This run uses the ASAP7 PDK with modified .lib files. The gates' delay, capacitance and power values were changed, so the results differ from those of the original ASAP7. The other PDK files (.lef, .gds, wire RC) are unchanged.

--- src/rtl/register_file_pkg.sv ---
// rtl/register_file_pkg.sv - shared register-file constants and id validity helper
package Regs_pkg;

  localparam int REG_ID_W  = 8;
  localparam int ARCH_REGS = 32;
  localparam int X0        = 0;

  // Register 0 and ids beyond the architectural range never hold state.
  function automatic logic reg_id_valid(input logic [REG_ID_W-1:0] id);
    return (id != REG_ID_W'(X0)) && (id < REG_ID_W'(ARCH_REGS));
  endfunction

endpackage

--- src/rtl/register_file_scoreboard.sv ---
// rtl/register_file_scoreboard.sv - pending-write busy bitmap and decode hazard detect
module register_file_scoreboard
  import Regs_pkg::*;
(
  input  logic                 clk,
  input  logic                 reset,
  input  logic                 flush_in,
  input  logic                 clr_en_in,
  input  logic [REG_ID_W-1:0]  clr_id_in,
  input  logic                 set_en_in,
  input  logic [REG_ID_W-1:0]  set_id_in,
  input  logic [REG_ID_W-1:0]  rs1_id_in,
  input  logic [REG_ID_W-1:0]  rs2_id_in,
  output logic [ARCH_REGS-1:0] busy_mask_out,
  output logic                 hazard_out
);

  localparam int IDX_W = $clog2(ARCH_REGS);

  logic [ARCH_REGS-1:0] busy_nxt;
  logic                 rs1_hazard;
  logic                 rs2_hazard;

  // Clear is applied before set so an issue to a retiring id stays pending.
  always_comb begin
    busy_nxt = busy_mask_out;
    if (flush_in) begin
      busy_nxt = '0;
    end else begin
      if (clr_en_in && reg_id_valid(clr_id_in))
        busy_nxt[clr_id_in[IDX_W-1:0]] = 1'b0;
      if (set_en_in && reg_id_valid(set_id_in))
        busy_nxt[set_id_in[IDX_W-1:0]] = 1'b1;
    end
  end

  always_ff @(posedge clk or posedge reset) begin
    if (reset)
      busy_mask_out <= '0;
    else
      busy_mask_out <= busy_nxt;
  end

  // A register being written back this cycle is no longer a reason to stall.
  always_comb begin
    rs1_hazard = 1'b0;
    rs2_hazard = 1'b0;
    if (reg_id_valid(rs1_id_in))
      rs1_hazard = busy_mask_out[rs1_id_in[IDX_W-1:0]] &&
                   !(clr_en_in && (clr_id_in == rs1_id_in));
    if (reg_id_valid(rs2_id_in))
      rs2_hazard = busy_mask_out[rs2_id_in[IDX_W-1:0]] &&
                   !(clr_en_in && (clr_id_in == rs2_id_in));
    hazard_out = rs1_hazard || rs2_hazard;
  end

endmodule

--- src/rtl/register_file.sv ---
// rtl/register_file.sv - architectural register array with bypassed registered read ports
module register_file
  import Regs_pkg::*;
(
  input  logic                 clk,
  input  logic                 reset,
  input  logic [31:0]          regs_data_in,
  input  logic [REG_ID_W-1:0]  regs_wr_id_in,
  input  logic                 regs_write_in,
  input  logic [REG_ID_W-1:0]  rs1_id_in,
  input  logic [REG_ID_W-1:0]  rs2_id_in,
  input  logic                 rd_en_in,
  input  logic                 issue_in,
  input  logic [REG_ID_W-1:0]  issue_rd_in,
  input  logic                 flush_in,
  output logic [31:0]          rs1_data_out,
  output logic [31:0]          rs2_data_out,
  output logic                 hazard_out,
  output logic [ARCH_REGS-1:0] busy_mask_out
);

  localparam int REGS  = ARCH_REGS;
  localparam int IDX_W = $clog2(REGS);

  logic [31:0] mem [REGS];
  logic [31:0] rs1_val;
  logic [31:0] rs2_val;

  // Write-through: a same-cycle writeback to the read id wins over the array.
  function automatic logic [31:0] port_value(input logic [REG_ID_W-1:0] id,
                                             input logic [31:0]         entry);
    logic [31:0] val;
    val = '0;
    if (reg_id_valid(id)) begin
      if (regs_write_in && (regs_wr_id_in == id))
        val = regs_data_in;
      else
        val = entry;
    end
    return val;
  endfunction

  always_comb begin
    rs1_val = port_value(rs1_id_in, mem[rs1_id_in[IDX_W-1:0]]);
    rs2_val = port_value(rs2_id_in, mem[rs2_id_in[IDX_W-1:0]]);
  end

  always_ff @(posedge clk or posedge reset) begin
    if (reset) begin
      for (int i = 0; i < REGS; i++)
        mem[i] <= '0;
    end else if (regs_write_in && reg_id_valid(regs_wr_id_in)) begin
      mem[regs_wr_id_in[IDX_W-1:0]] <= regs_data_in;
    end
  end

  always_ff @(posedge clk or posedge reset) begin
    if (reset) begin
      rs1_data_out <= '0;
      rs2_data_out <= '0;
    end else if (rd_en_in) begin
      rs1_data_out <= rs1_val;
      rs2_data_out <= rs2_val;
    end
  end

  register_file_scoreboard u_scoreboard (
    .clk           (clk),
    .reset         (reset),
    .flush_in      (flush_in),
    .clr_en_in     (regs_write_in),
    .clr_id_in     (regs_wr_id_in),
    .set_en_in     (issue_in),
    .set_id_in     (issue_rd_in),
    .rs1_id_in     (rs1_id_in),
    .rs2_id_in     (rs2_id_in),
    .busy_mask_out (busy_mask_out),
    .hazard_out    (hazard_out)
  );

endmodule
--- config.mk ---
export PLATFORM = asap7
export DESIGN_NAME = register_file
export DESIGN_NICKNAME = d
export VERILOG_FILES = /design/src/rtl/register_file_pkg.sv /design/src/rtl/register_file_scoreboard.sv /design/src/rtl/register_file.sv
export SDC_FILE = /design/constraint.sdc
export NUM_CORES = 2
export LEC_CHECK = 0
export ABC_AREA = 1
export BC_NLDM_LIB_FILES = /design/modified/asap7sc7p5t_AO_RVT_FF_nldm_211120.lib /design/modified/asap7sc7p5t_INVBUF_RVT_FF_nldm_220122.lib /design/modified/asap7sc7p5t_OA_RVT_FF_nldm_211120.lib /design/modified/asap7sc7p5t_SIMPLE_RVT_FF_nldm_211120.lib /design/modified/asap7sc7p5t_SEQ_RVT_FF_nldm_220123.lib
export BUFFER_PORTS_ARGS = -buffer_cell BUFx2_ASAP7_75t_R
export CAP_MARGIN = 20
export CORE_ASPECT_RATIO = 1.1
export CORE_MARGIN = 1.5
export CORE_UTILIZATION = 42
export CORNER = BC
export CTS_CLUSTER_SIZE = 20
export DETAILED_ROUTE_END_ITERATION = 10
export HOLD_SLACK_MARGIN = 2.0
export SETUP_SLACK_MARGIN = 10.0
export SKIP_CTS_REPAIR_TIMING = 1
export SYNTH_ARGS = -nofsm -noshare
export SYNTH_HDL_FRONTEND = slang
export SYNTH_SLANG_ARGS = --single-unit
export TNS_END_PERCENT = 10
--- constraint.sdc ---
# times in ps, capacitances in fF
create_clock -name clk -period 3880 [get_ports clk]
set_input_delay 776 -clock clk [delete_from_list [all_inputs] [get_ports clk]]
set_output_delay 776 -clock clk [all_outputs]
set_load 10 [all_outputs]
--- asap7_excerpts/config.mk ---
# Excerpt of asap7/config.mk
# The design's config.mk overrides what is set with ?=.
export DONT_USE_CELLS          = *x1p*_ASAP7* *xp*_ASAP7*
export DONT_USE_CELLS          += SDF* ICG*
export MIN_ROUTING_LAYER       ?= M2
export MIN_CLK_ROUTING_LAYER   ?= M4
export MAX_ROUTING_LAYER       ?= M7
--- asap7_excerpts/tech.lef ---
# Excerpt of asap7/lef/asap7_tech_1x_201209.lef
LAYER M1
  TYPE ROUTING ;
  DIRECTION VERTICAL ;
  PITCH 0.036 ;
  WIDTH 0.018 ;
END M1
LAYER M2
  TYPE ROUTING ;
  DIRECTION HORIZONTAL ;
  WIDTH 0.018 ;
  PITCH 0.045 0.036 ;
END M2
LAYER M3
  TYPE ROUTING ;
  DIRECTION VERTICAL ;
  PITCH 0.036 ;
  WIDTH 0.018 ;
END M3
LAYER M4
  TYPE ROUTING ;
  DIRECTION HORIZONTAL ;
  PITCH 0.048 ;
  WIDTH 0.024 ;
END M4
LAYER M5
  TYPE ROUTING ;
  DIRECTION VERTICAL ;
  PITCH 0.048 ;
  WIDTH 0.024 ;
END M5
LAYER M6
  TYPE ROUTING ;
  DIRECTION HORIZONTAL ;
  PITCH 0.064 ;
  WIDTH 0.032 ;
END M6
LAYER M7
  TYPE ROUTING ;
  DIRECTION VERTICAL ;
  PITCH 0.064 ;
  WIDTH 0.032 ;
  TYPE ROUTING ;
  DIRECTION VERTICAL ;
END M7
# Excerpt of asap7/lef/asap7sc7p5t_28_R_1x_220121a.lef
SITE asap7sc7p5t
  CLASS CORE ;
  SIZE 0.054 BY 0.270 ;
END asap7sc7p5t
--- asap7_excerpts/setRC.tcl ---
# Excerpt of asap7/setRC.tcl
# Resistance in kohm and capacitance in fF, per um of wire. Final timing uses extracted values instead.
set_layer_rc -layer M2 -resistance 4.62311E-02 -capacitance 1.84542E-01
set_layer_rc -layer M3 -resistance 3.63251E-02 -capacitance 1.53955E-01
set_layer_rc -layer M4 -resistance 2.03083E-02 -capacitance 1.89434E-01
set_layer_rc -layer M5 -resistance 1.93005E-02 -capacitance 1.71593E-01
set_layer_rc -layer M6 -resistance 1.18619E-02 -capacitance 1.76146E-01
set_layer_rc -layer M7 -resistance 1.25311E-02 -capacitance 1.47030E-01
set_wire_rc -signal -resistance 3.23151E-02 -capacitance 1.73323E-01
set_wire_rc -clock -resistance 5.13971E-02 -capacitance 1.44549E-01
--- asap7_excerpts/modified/cells.lib ---
/* modified .lib: these are not the original PDK's values */
/* An excerpt, not the whole library; the values are the modified ones that the flow read. Cells:
   for some kinds of gate, the type with the most instances after synthesis. Some cells of the worst
   setup path after layout are included. Some of that path's arcs have their delay table, with only
   the index points near the path's slews and loads. Of an arc's conditions, only those that set its
   delay on the path are kept. The other tables are samples, cut to their first index points. Units
   and nominal conditions, the same in each file, are given once. Other cells, attributes and tables
   are omitted. */
/* /design/modified/asap7sc7p5t_AO_RVT_FF_nldm_211120.lib (modified) */
library (asap7sc7p5t_AO_RVT_FF_nldm_211120) {
  delay_model : table_lookup;
  capacitive_load_unit (1,ff);
  leakage_power_unit : "1pW";
  time_unit : "1ps";
  voltage_unit : "1V";
  nom_voltage : 0.77;
  lu_table_template (delay_template_7x7_x1) {
    variable_1 : input_net_transition;
    variable_2 : total_output_net_capacitance;
  }
  cell (AO21x1_ASAP7_75t_R) {
    area : 0.08748;
    leakage_power () {
      value : 69.7128;
    }
    pin (Y) {
      direction : output;
      function : "(A1 * A2) + (B)";
      timing () {
        related_pin : "A1";
        timing_sense : positive_unate;
        timing_type : combinational;
        cell_fall (delay_template_7x7_x1) {
          index_1 ("160, 320");
          index_2 ("0.72, 1.44");
          values ( \
            "54.3469, 58.0406", \
            "73.9698, 78.0437" \
          );
        }
      }
    }
    pin (A1) {
      direction : input;
      capacitance : 0.527007;
    }
    pin (A2) {
      direction : input;
      capacitance : 0.539047;
    }
    pin (B) {
      direction : input;
      capacitance : 0.539294;
    }
  }
}
/* /design/modified/asap7sc7p5t_INVBUF_RVT_FF_nldm_220122.lib (modified) */
library (asap7sc7p5t_INVBUF_RVT_FF_nldm_211120) {
  lu_table_template (delay_template_7x7_x1) {
    variable_1 : input_net_transition;
    variable_2 : total_output_net_capacitance;
  }
  cell (BUFx2_ASAP7_75t_R) {
    area : 0.0729;
    leakage_power () {
      value : 68.7131;
    }
    pin (Y) {
      direction : output;
      function : "A";
      timing () {
        related_pin : "A";
        timing_sense : positive_unate;
        timing_type : combinational;
        cell_rise (delay_template_7x7_x1) {
          index_1 ("20, 40, 80");
          index_2 ("2.88, 5.76, 11.52, 23.04");
          values ( \
            "29.1003, 35.2401, 46.8764, 69.7686", \
            "34.776, 40.9361, 52.6833, 75.5856", \
            "42.1523, 48.4563, 60.1166, 83.1582" \
          );
        }
      }
    }
    pin (A) {
      direction : input;
      capacitance : 0.623205;
    }
  }
  cell (INVx1_ASAP7_75t_R) {
    area : 0.04374;
    leakage_power () {
      value : 20.8744;
    }
    pin (Y) {
      direction : output;
      function : "!A";
    }
    pin (A) {
      direction : input;
      capacitance : 0.731576;
    }
  }
  cell (INVx6_ASAP7_75t_R) {
    area : 0.11664;
    pin (Y) {
      direction : output;
      function : "!A";
      timing () {
        related_pin : "A";
        timing_sense : negative_unate;
        timing_type : combinational;
        cell_fall (delay_template_7x7_x1) {
          index_1 ("80, 160, 320");
          index_2 ("46.08, 92.16, 184.32, 368.64");
          values ( \
            "50.9887, 76.622, 120.578, 208.364", \
            "66.4305, 100.014, 151.614, 239.47", \
            "85.3359, 130.457, 197.618, 300.301" \
          );
        }
      }
    }
    pin (A) {
      direction : input;
      capacitance : 4.13719;
    }
  }
}
/* /design/modified/asap7sc7p5t_OA_RVT_FF_nldm_211120.lib (modified) */
library (asap7sc7p5t_OA_RVT_FF_nldm_211120) {
  lu_table_template (delay_template_7x7_x1) {
    variable_1 : input_net_transition;
    variable_2 : total_output_net_capacitance;
  }
  power_lut_template (power_template_7x7_x1) {
    variable_1 : input_transition_time;
    variable_2 : total_output_net_capacitance;
  }
  cell (OAI21x1_ASAP7_75t_R) {
    area : 0.11664;
    leakage_power () {
      value : 81.5014;
    }
    pin (Y) {
      direction : output;
      function : "(!A1 * !A2) + (!B)";
      internal_power () {
        related_pin : "B";
        when : "(!A1 * A2)";
        rise_power (power_template_7x7_x1) {
          index_1 ("5, 10, 20");
          index_2 ("0.72, 1.44");
          values ( \
            "0.466264, 0.47528", \
            "0.455463, 0.460903", \
            "0.455592, 0.459721" \
          );
        }
      }
    }
    pin (A1) {
      direction : input;
      capacitance : 0.954192;
    }
    pin (A2) {
      direction : input;
      capacitance : 0.830768;
    }
    pin (B) {
      direction : input;
      capacitance : 1.06175;
    }
  }
  cell (OAI22x1_ASAP7_75t_R) {
    area : 0.1458;
    pin (Y) {
      direction : output;
      function : "(!A1 * !A2) + (!B1 * !B2)";
      timing () {
        related_pin : "A2";
        timing_sense : negative_unate;
        timing_type : combinational;
        when : "(!A1 * B1 * !B2)";
        cell_rise (delay_template_7x7_x1) {
          index_1 ("20, 40");
          index_2 ("2.88, 5.76");
          values ( \
            "19.7754, 28.0641", \
            "25.4756, 35.0579" \
          );
        }
      }
    }
    pin (A1) {
      direction : input;
      capacitance : 0.922183;
    }
    pin (A2) {
      direction : input;
      capacitance : 1.0281;
    }
    pin (B1) {
      direction : input;
      capacitance : 0.85038;
    }
    pin (B2) {
      direction : input;
      capacitance : 0.96193;
    }
  }
}
/* /design/modified/asap7sc7p5t_SIMPLE_RVT_FF_nldm_211120.lib (modified) */
library (asap7sc7p5t_SIMPLE_RVT_FF_nldm_250407) {
  lu_table_template (delay_template_7x7) {
    variable_1 : input_net_transition;
    variable_2 : total_output_net_capacitance;
  }
  power_lut_template (power_template_7x7) {
    variable_1 : input_transition_time;
    variable_2 : total_output_net_capacitance;
  }
  cell (AND2x2_ASAP7_75t_R) {
    area : 0.08748;
    cell_leakage_power : 75.8533;
    leakage_power () {
      value : 75.8533;
    }
    pin (Y) {
      direction : output;
      function : "(A * B)";
      timing () {
        related_pin : "A";
        timing_sense : positive_unate;
        timing_type : combinational;
        cell_rise (delay_template_7x7) {
          index_1 ("5, 10, 20");
          index_2 ("1.44, 2.88");
          values ( \
            "19.4975, 22.8361", \
            "20.7989, 24.1343", \
            "23.1215, 26.4746" \
          );
        }
      }
    }
    pin (A) {
      direction : input;
      capacitance : 0.565527;
    }
    pin (B) {
      direction : input;
      capacitance : 0.577011;
    }
  }
  cell (NAND2x1_ASAP7_75t_R) {
    area : 0.08748;
    cell_leakage_power : 63.5298;
    leakage_power () {
      value : 63.5298;
    }
    pin (Y) {
      direction : output;
      function : "(!A) + (!B)";
      timing () {
        related_pin : "A";
        timing_sense : negative_unate;
        timing_type : combinational;
        cell_rise (delay_template_7x7) {
          index_1 ("5, 10, 20");
          index_2 ("0.72, 1.44, 2.88");
          values ( \
            "10.9345, 13.7577, 19.2455", \
            "13.2455, 16.0856, 21.6108", \
            "17.335, 20.7142, 26.4572" \
          );
        }
      }
    }
    pin (A) {
      direction : input;
      capacitance : 1.01424;
    }
    pin (B) {
      direction : input;
      capacitance : 1.01572;
    }
  }
  cell (NOR2x1_ASAP7_75t_R) {
    area : 0.08748;
    cell_leakage_power : 38.992;
    leakage_power () {
      value : 38.992;
    }
    pin (Y) {
      direction : output;
      function : "(!A * !B)";
      timing () {
        related_pin : "A";
        timing_sense : negative_unate;
        timing_type : combinational;
        cell_fall (delay_template_7x7) {
          index_1 ("10, 20");
          index_2 ("0.72, 1.44");
          values ( \
            "8.89832, 10.7904", \
            "11.3069, 13.7054" \
          );
        }
      }
      internal_power () {
        related_pin : "B";
        rise_power (power_template_7x7) {
          index_1 ("5, 10");
          index_2 ("0.72, 1.44, 2.88");
          values ( \
            "0.384633, 0.393522, 0.400671", \
            "0.37475, 0.382122, 0.391836" \
          );
        }
      }
    }
    pin (A) {
      direction : input;
      capacitance : 0.893341;
    }
    pin (B) {
      direction : input;
      capacitance : 0.905436;
    }
  }
  cell (OR3x1_ASAP7_75t_R) {
    area : 0.08748;
    cell_leakage_power : 46.5963;
    leakage_power () {
      value : 46.5963;
    }
    pin (Y) {
      direction : output;
      function : "(A) + (B) + (C)";
      timing () {
        related_pin : "A";
        timing_sense : positive_unate;
        timing_type : combinational;
        cell_rise (delay_template_7x7) {
          index_1 ("5, 10");
          index_2 ("0.72, 1.44");
          values ( \
            "19.7713, 23.8909", \
            "22.5566, 26.6813" \
          );
        }
      }
    }
    pin (A) {
      direction : input;
      capacitance : 0.673306;
    }
    pin (B) {
      direction : input;
      capacitance : 0.631583;
    }
    pin (C) {
      direction : input;
      capacitance : 0.665656;
    }
  }
  cell (TIEHIx1_ASAP7_75t_R) {
    area : 0.04374;
    cell_leakage_power : 0.908088;
    leakage_power () {
      value : 0.908088;
    }
    pin (H) {
      direction : output;
      function : "1";
    }
  }
  cell (XOR2x2_ASAP7_75t_R) {
    area : 0.16038;
    cell_leakage_power : 97.7864;
    leakage_power () {
      value : 97.7864;
    }
    pin (Y) {
      direction : output;
      function : "(A * !B) + (!A * B)";
      timing () {
        related_pin : "A";
        timing_sense : non_unate;
        timing_type : combinational;
        cell_rise (delay_template_7x7) {
          index_1 ("5, 10, 20");
          index_2 ("1.44, 2.88, 5.76");
          values ( \
            "28.1651, 31.3172, 36.6832", \
            "29.9542, 33.1114, 38.4762", \
            "33.0656, 36.2255, 41.5937" \
          );
        }
      }
    }
    pin (A) {
      direction : input;
      capacitance : 0.936076;
    }
    pin (B) {
      direction : input;
      capacitance : 1.01684;
    }
  }
}
/* /design/modified/asap7sc7p5t_SEQ_RVT_FF_nldm_220123.lib (modified) */
library (asap7sc7p5t_SEQ_RVT_FF_nldm_220123) {
  lu_table_template (delay_template_7x7) {
    variable_1 : input_net_transition;
    variable_2 : total_output_net_capacitance;
  }
  power_lut_template (passive_power_template_7x1) {
    variable_1 : input_transition_time;
  }
  cell (DFFASRHQNx1_ASAP7_75t_R) {
    area : 0.37908;
    leakage_power () {
      value : 158.257;
    }
    pin (QN) {
      direction : output;
      function : "IQN";
      timing () {
        related_pin : "CLK";
        timing_sense : non_unate;
        timing_type : rising_edge;
        cell_rise (delay_template_7x7) {
          index_1 ("5, 10");
          index_2 ("0.72, 1.44");
          values ( \
            "43.5938, 47.7614", \
            "45.3816, 49.5612" \
          );
        }
      }
    }
    pin (CLK) {
      direction : input;
      capacitance : 0.49812;
      internal_power () {
        when : "(!D * !RESETN * !SETN * !QN)";
        rise_power (passive_power_template_7x1) {
          index_1 ("5, 10, 20");
          values ( \
            "0.27429, 0.270321, 0.266477" \
          );
        }
      }
    }
    pin (D) {
      direction : input;
      capacitance : 0.617195;
    }
    pin (RESETN) {
      direction : input;
      capacitance : 0.79488;
    }
    pin (SETN) {
      direction : input;
      capacitance : 1.15282;
    }
    ff (IQN,IQNN) {
      clear : "!SETN";
      clocked_on : "CLK";
      next_state : "!D";
      preset : "!RESETN";
    }
  }
}
Results with the modified .lib:
# Word-level counts from Yosys, hierarchy flattened

Cells that the tools add are included.

Word-level logic and storage cells: 104
Output and inout bits: 97
Flip-flop bits (word level): 1120
Bits of input ports: 70

Reductions and logical operators: 20
Multiplexer cells: 27
Bitwise gates (word level): 6
Equal/unequal tests: 2
Order comparisons: 14

Operators with widths:

| kind                 | count |
|---|---|
| $bwmux W1024         | 1 |
| $mux W32             | 13 |
| $bmux W32 S5         | 2 |
| $demux W32 S5        | 1 |
| $and A32 B32 Y32     | 1 |
| $lt A8 B6 Y1 const B | 4 |
| $not A32 Y32         | 1 |
| $or A32 B32 Y32      | 1 |
| $reduce_bool A8 Y1   | 4 |
| $lt A5 B6 Y1 const B | 4 |
| $ge A6 B6 Y1 const B | 3 |
| $not A5 Y6           | 3 |
| $eq A8 B8 Y1         | 2 |
| $logic_and A1 B1 Y1  | 13 |
| $bmux W1 S5          | 2 |
| $demux W1 S5         | 2 |
| $ge A5 B1 Y1 const B | 2 |
| $lt A6 B1 Y1 const B | 1 |
| $mux W1              | 6 |
| $logic_not A1 Y1     | 2 |
| $logic_or A1 B1 Y1   | 1 |

# Depth between registers and ports, before layout

Depth after elaboration: 11
Depth in mapped cells: 13
Mapped depth without buffers: 10

# Modules after synthesis

A second synthesis with hierarchy kept.

Cell total of the unflattened synthesis: 8468
Area total of the unflattened synthesis: 1102.817 µm²

Modules (own cells, without submodules):

| module                   | cells an instance | sequential area each (µm²) | area an instance (µm²) | times used |
|---|---|---|---|---|
| register_file            | 8064              | 400.308                    | 1055.402               | 1 |
| register_file_scoreboard | 404               | 12.131                     | 47.414                 | 1 |

# Worst setup path after synthesis

Ideal clock, no wire load.

Path type: input to output
Start: in rs2_id_in[0]
End: out hazard_out
Buffers on the path: 4
Cell stages on the path: 12
Data arrival time: 1011.2 ps
Required time: 3104.0 ps
Slack: 2092.8 ps
Cells stage by stage: BUFx3 BUFx3 BUFx3 BUFx3 NOR2x1 NOR2x1 NOR2x1 NOR2x1 NOR2x1 NOR2x1 NOR2x1 OAI22x1

Longest elaborated chain between the ends: 6
Elaborated cells between the ends (all ways): 11
Classes of those cells: order compare: 1; eq/ne: 1; mux: 3; reduce/logical: 6

Ends and longest elaborated chain:

| what                                                                | line                           | source |
|---|---|---|
| from (decl)                                                         | register_file.sv:11            | `input logic [REG_ID_W-1:0] rs2_id_in,` |
| parallel branches: the longest is 4 deep, another holds $bmux W1 S5 | -                              |  |
| $mux W1 (*)                                                         | register_file_scoreboard.sv:51 | `if (reg_id_valid(rs2_id_in))` |
| $logic_or A1 B1 Y1 (*)                                              | register_file_scoreboard.sv:54 | `hazard_out = rs1_hazard \|\| rs2_hazard;` |
| to (decl)                                                           | register_file.sv:18            | `output logic hazard_out,` |

Every way passes the cells marked *. The select of a mux whose other input is x is not followed.

# Final worst setup path

Same ends and word-level chain as after synthesis.

# Use of the excerpt's cells after synthesis

Cells by type:

| cell                          | count | area of all instances (µm²) |
|---|---|---|
| NOR2x1                        | 2858  | 250.018 |
| OAI21x1                       | 1295  | 151.049 |
| DFFASRHQNx1                   | 1088  | 412.439 |
| AO21x1                        | 927   | 81.094 |
| INVx1                         | 870   | 38.054 |
| BUFx2                         | 548   | 39.949 |
| NAND2x1                       | 192   | 16.796 |
| AND2x2                        | 156   | 13.647 |
| XOR2x2                        | 8     | 1.283 |
| OAI22x1                       | 5     | 0.729 |
| OR3x1                         | 2     | 0.175 |
| TIEHIx1                       | 1     | 0.044 |
| types not in the excerpt (19) | 1193  | 134.238 |
| all cells                     | 9143  | 1139.514 |

# Slew, load and delay along the final worst setup path

With extracted wires. A load is pins plus wire; the timer also models wire resistance, so a delay can differ from the table's value at that load.

Path type: input to output
Input arrival: 776.0 ps

Arc by arc:

| cell    | arc     | edges        | input wire delay (ps) | slew at the input (ps) | load capacitance (fF) | arc delay (ps) |
|---|---|---|---|---|---|---|
| BUFx8   | A to Y  | rise to rise | 0.1                   | 0.3                    | 48.98                 | 36.9 |
| INVx6   | A to Y  | rise to fall | 30.2                  | 114.9                  | 130.51                | 88.1 |
| BUFx3   | A to Y  | fall to fall | 16.2                  | 189.0                  | 60.90                 | 112.9 |
| BUFx3   | A to Y  | fall to fall | 7.9                   | 182.8                  | 57.18                 | 121.8 |
| AO21x1  | A1 to Y | fall to fall | 10.3                  | 165.0                  | 0.95                  | 56.1 |
| NOR2x1  | B to Y  | fall to rise | 0.1                   | 16.3                   | 0.96                  | 9.8 |
| NOR2x1  | B to Y  | rise to fall | 0.1                   | 13.1                   | 1.17                  | 9.4 |
| NOR2x1  | B to Y  | fall to rise | 0.1                   | 11.7                   | 0.99                  | 8.9 |
| NOR2x1  | A to Y  | rise to fall | 0.1                   | 16.9                   | 0.91                  | 11.1 |
| NOR2x1  | A to Y  | fall to rise | 0.0                   | 12.7                   | 1.49                  | 11.2 |
| NOR2x1  | B to Y  | rise to fall | 0.3                   | 14.7                   | 1.30                  | 10.2 |
| OAI22x1 | A2 to Y | fall to rise | 0.2                   | 33.3                   | 5.47                  | 30.6 |
| BUFx2   | A to Y  | rise to rise | 3.7                   | 52.5                   | 10.16                 | 51.7 |

Data arrival time: 1404.9 ps
Required time: 3104.0 ps
Slack: 1699.1 ps

Results with the modified .lib:
==> impl_metrics.tcl <==
set metrics [dict create \
    status "finished, final reports clean" \
    layout-drive-gt1-share 0.1203 \
    p_leak_nw 510.3 \
    final-setup-viol-count 0 \
    ys.warnings.count 1 \
    clk_latency_ps 128 \
    grt_usage 0.1421 \
    clk_path_buf_depth 3 \
    cp_slowest_cell "BUFx3" \
    tightest_slew_ps 312.0 \
    placed_area_um2 1167 \
    path_class "input port to output pin" \
    synth_top_flop_cell "DFFASRHQNx1" \
    finClkSkew_ps 13.70 \
    synth.yosys.seq_area_share 0.3619 \
    ant_nets 0 \
    io_pins 167 \
    clk_pin_slew_ps 18 \
    finalNetCount 9915 \
    place.port_buffers 166 \
    ff2ff_path_depth 9 \
    final-hold-violation-count 0 \
    slew_viol_final 0 \
    root_buffer "BUFx16f" \
    cts_sinks 1088 \
    synth_cell_types 31 \
    avgSynthCellArea_um2 0.1246 \
    drt_iter0_drc 1743 \
    synth.ff_latch_count 1088 \
    n_fill_cell 13640 \
    required_ps 3104 \
    crit_path_max_fanout 104 \
    grt_max_degree 105 \
    synth_area_um2 1140 \
    ys_top_cells_by_count "2,858 x NOR2x1, 1,295 x OAI21x1, 1,088 x DFFASRHQNx1" \
    rsz0062_at_grt "no" \
    power_density_nw_per_um2 854.2 \
    wl_per_cell_um 3.582 \
    gp_congestion 0.5971 \
    fin_crit_sh 0.5621 \
    yosys.area.top_type "DFFASRHQNx1" \
    drt_first_pass_iters 5 \
    whs_path_depth 1 \
    design_area_um2 1200 \
    die_area_um2 3035 \
    cpPeakStageDelay_ps 122 \
    fp.dieH_um 57.63 \
    critPathLaunchType "input port" \
    grt_overflow 0 \
    num_vias 86830 \
    setup.worst_path.end_class "output pin" \
    coreArea_um2 2693 \
    cts_htree_levels 3 \
    hp-class "register to register" \
    yosysMostFrequentCell "NOR2x1" \
    yosysTopAreaCellShare 0.3619 \
    crit_path_cell_trace "BUFx8 -> INVx6 -> BUFx3 -> BUFx3 -> AO21x1 -> NOR2x1 -> NOR2x1 -> NOR2x1 -> NOR2x1 -> NOR2x1 -> NOR2x1 -> OAI22x1 -> BUFx2" \
    remaining_drc_errors 0 \
    clock.fmax_mhz 458.5 \
    synthTopCellsByArea "DFFASRHQNx1 36%, NOR2x1 22%, OAI21x1 13%" \
    drv_cap 0 \
    register_area_um2 412.4 \
    cp_common_cell "NOR2x1" \
    period_minus_slack_ps 2181 \
    final_core_util 0.4456 \
    path_delay_family "buffers and inverters" \
    numCtsBuffers 66 \
    synthArstFlopShare 1.000 \
    start_util 0.4231 \
    critPathArrivalTime_ps 1405 \
    grt_pass1_vias 73750 \
    cts_tree "built" \
    slew_headroom 0.02516 \
    diodes 0 \
    routed_wl_um 37170 \
    finalPower_mw 1.025 \
    avgViaCountPerCell 8.368 \
    peakVddDrop_v 0.0004502 \
    grt_pass1_wl_um 51480 \
    cp.depth 13 \
    syn_inst 9143 \
    multi_input_area_um2 626.3 \
    critPathBufInv 5 \
    areaGrowthSynthToFinish_pct 5.326 \
    fin_tns_setup_ps 0 \
    die_x_um 52.66 \
    place.detailed.hpwl_um 22610 \
    rows 201 \
]
## per-stage QoR
| stage | cells | setup slack [ps] | hold slack [ps] |
|---|---|---|---|
| floorplan | 10230 | 614.5 | 44.90 |
| global placement | 10280 | 1727 | 46.57 |
| detailed placement | 10280 | 1720 | 47.18 |
| CTS | 10370 | 1720 | 47.91 |
| global route | 10380 | 1691 | 49.59 |
| finish | 10380 | 1699 | 47.68 |
## area by class of cell
type,instances,area share
Timing Repair Buffer,307,0.02274
Clock inverter,4,0.0008625
Tap cell,503,0.01222
Tie cell,1088,0.03965
Multi-Input combinational cell,6416,0.5218
Inverter,878,0.03241
Sequential cell,1088,0.3436
Clock buffer,92,0.02663
## final timing paths
check	startpoint	to	slack (ps)
max	rs2_id_in[0]	hazard_out	1699
max in group asynchronous	reset	mem[346]$_DFFE_PP0P_	2612
max reg2reg	mem[885]$_DFFE_PP0P_	rs2_data_out[21]$_DFFE_PP0P_	3638
min in group asynchronous	reset	mem[197]$_DFFE_PP0P_	689
min	u_scoreboard.busy_mask_out[0]$_DFF_PP0_	u_scoreboard.busy_mask_out[0]$_DFF_PP0_	48
min reg2reg	u_scoreboard.busy_mask_out[0]$_DFF_PP0_	u_scoreboard.busy_mask_out[0]$_DFF_PP0_	48
## logic make-up (layout without fill, tap and decap cells)
group	count (synthesis)	in the layout	share of synthesized area
AO/OA/AOI/OAI	3031	3031	0.2826
flip-flops	1088	1088	0.3619
other	1	1088	0.00003838
XOR/XNOR	15	15	0.002111
buffers and inverters	1638	1281	0.08900
AND/OR/NAND/NOR	3370	3370	0.2644
## report_power, final
group	leakage (nW)	total [mW]	internal [mW]	switching [mW]
registers	111	0.346	0.318	0.0276
logic	373	0.248	0.0954	0.152
clock network	26.1	0.431	0.269	0.163
## cells in the final DEF, fill, tap and decap left out, drive strengths merged
master,instances
AOI21,169
NOR2,2864
OAI22,5
AND2,156
NAND2,199
OR3,2
AND4,1
OA21,525
INV,879
AOI211,46
AO21,963
BUF,399
TIEHI,1088
OAI21,1295
NOR3,73
XOR2,8
AND3,72
NAND3,3
DFFASRHQN,1088
AOI22,28
CKINVDC,3
XNOR2,7
## flip-flops by register name, indices dropped and copies added (netlist names)
signal / flops
u_scoreboard.busy_mask_out: 32
rs2_data_out: 32
rs1_data_out: 32
mem: 992
## routing by layer
metal	global-route usage	up-vias	routed length, µm
M7	0	-	2
M2	0.3260	49990	12760
M3	0.2938	6862	18200
M6	0.002653	6	90
M5	0.02368	34	972
M4	0.04825	546	5143
M1	-	29390	-
No activity file was read; power rests on OpenSTA's default activity.
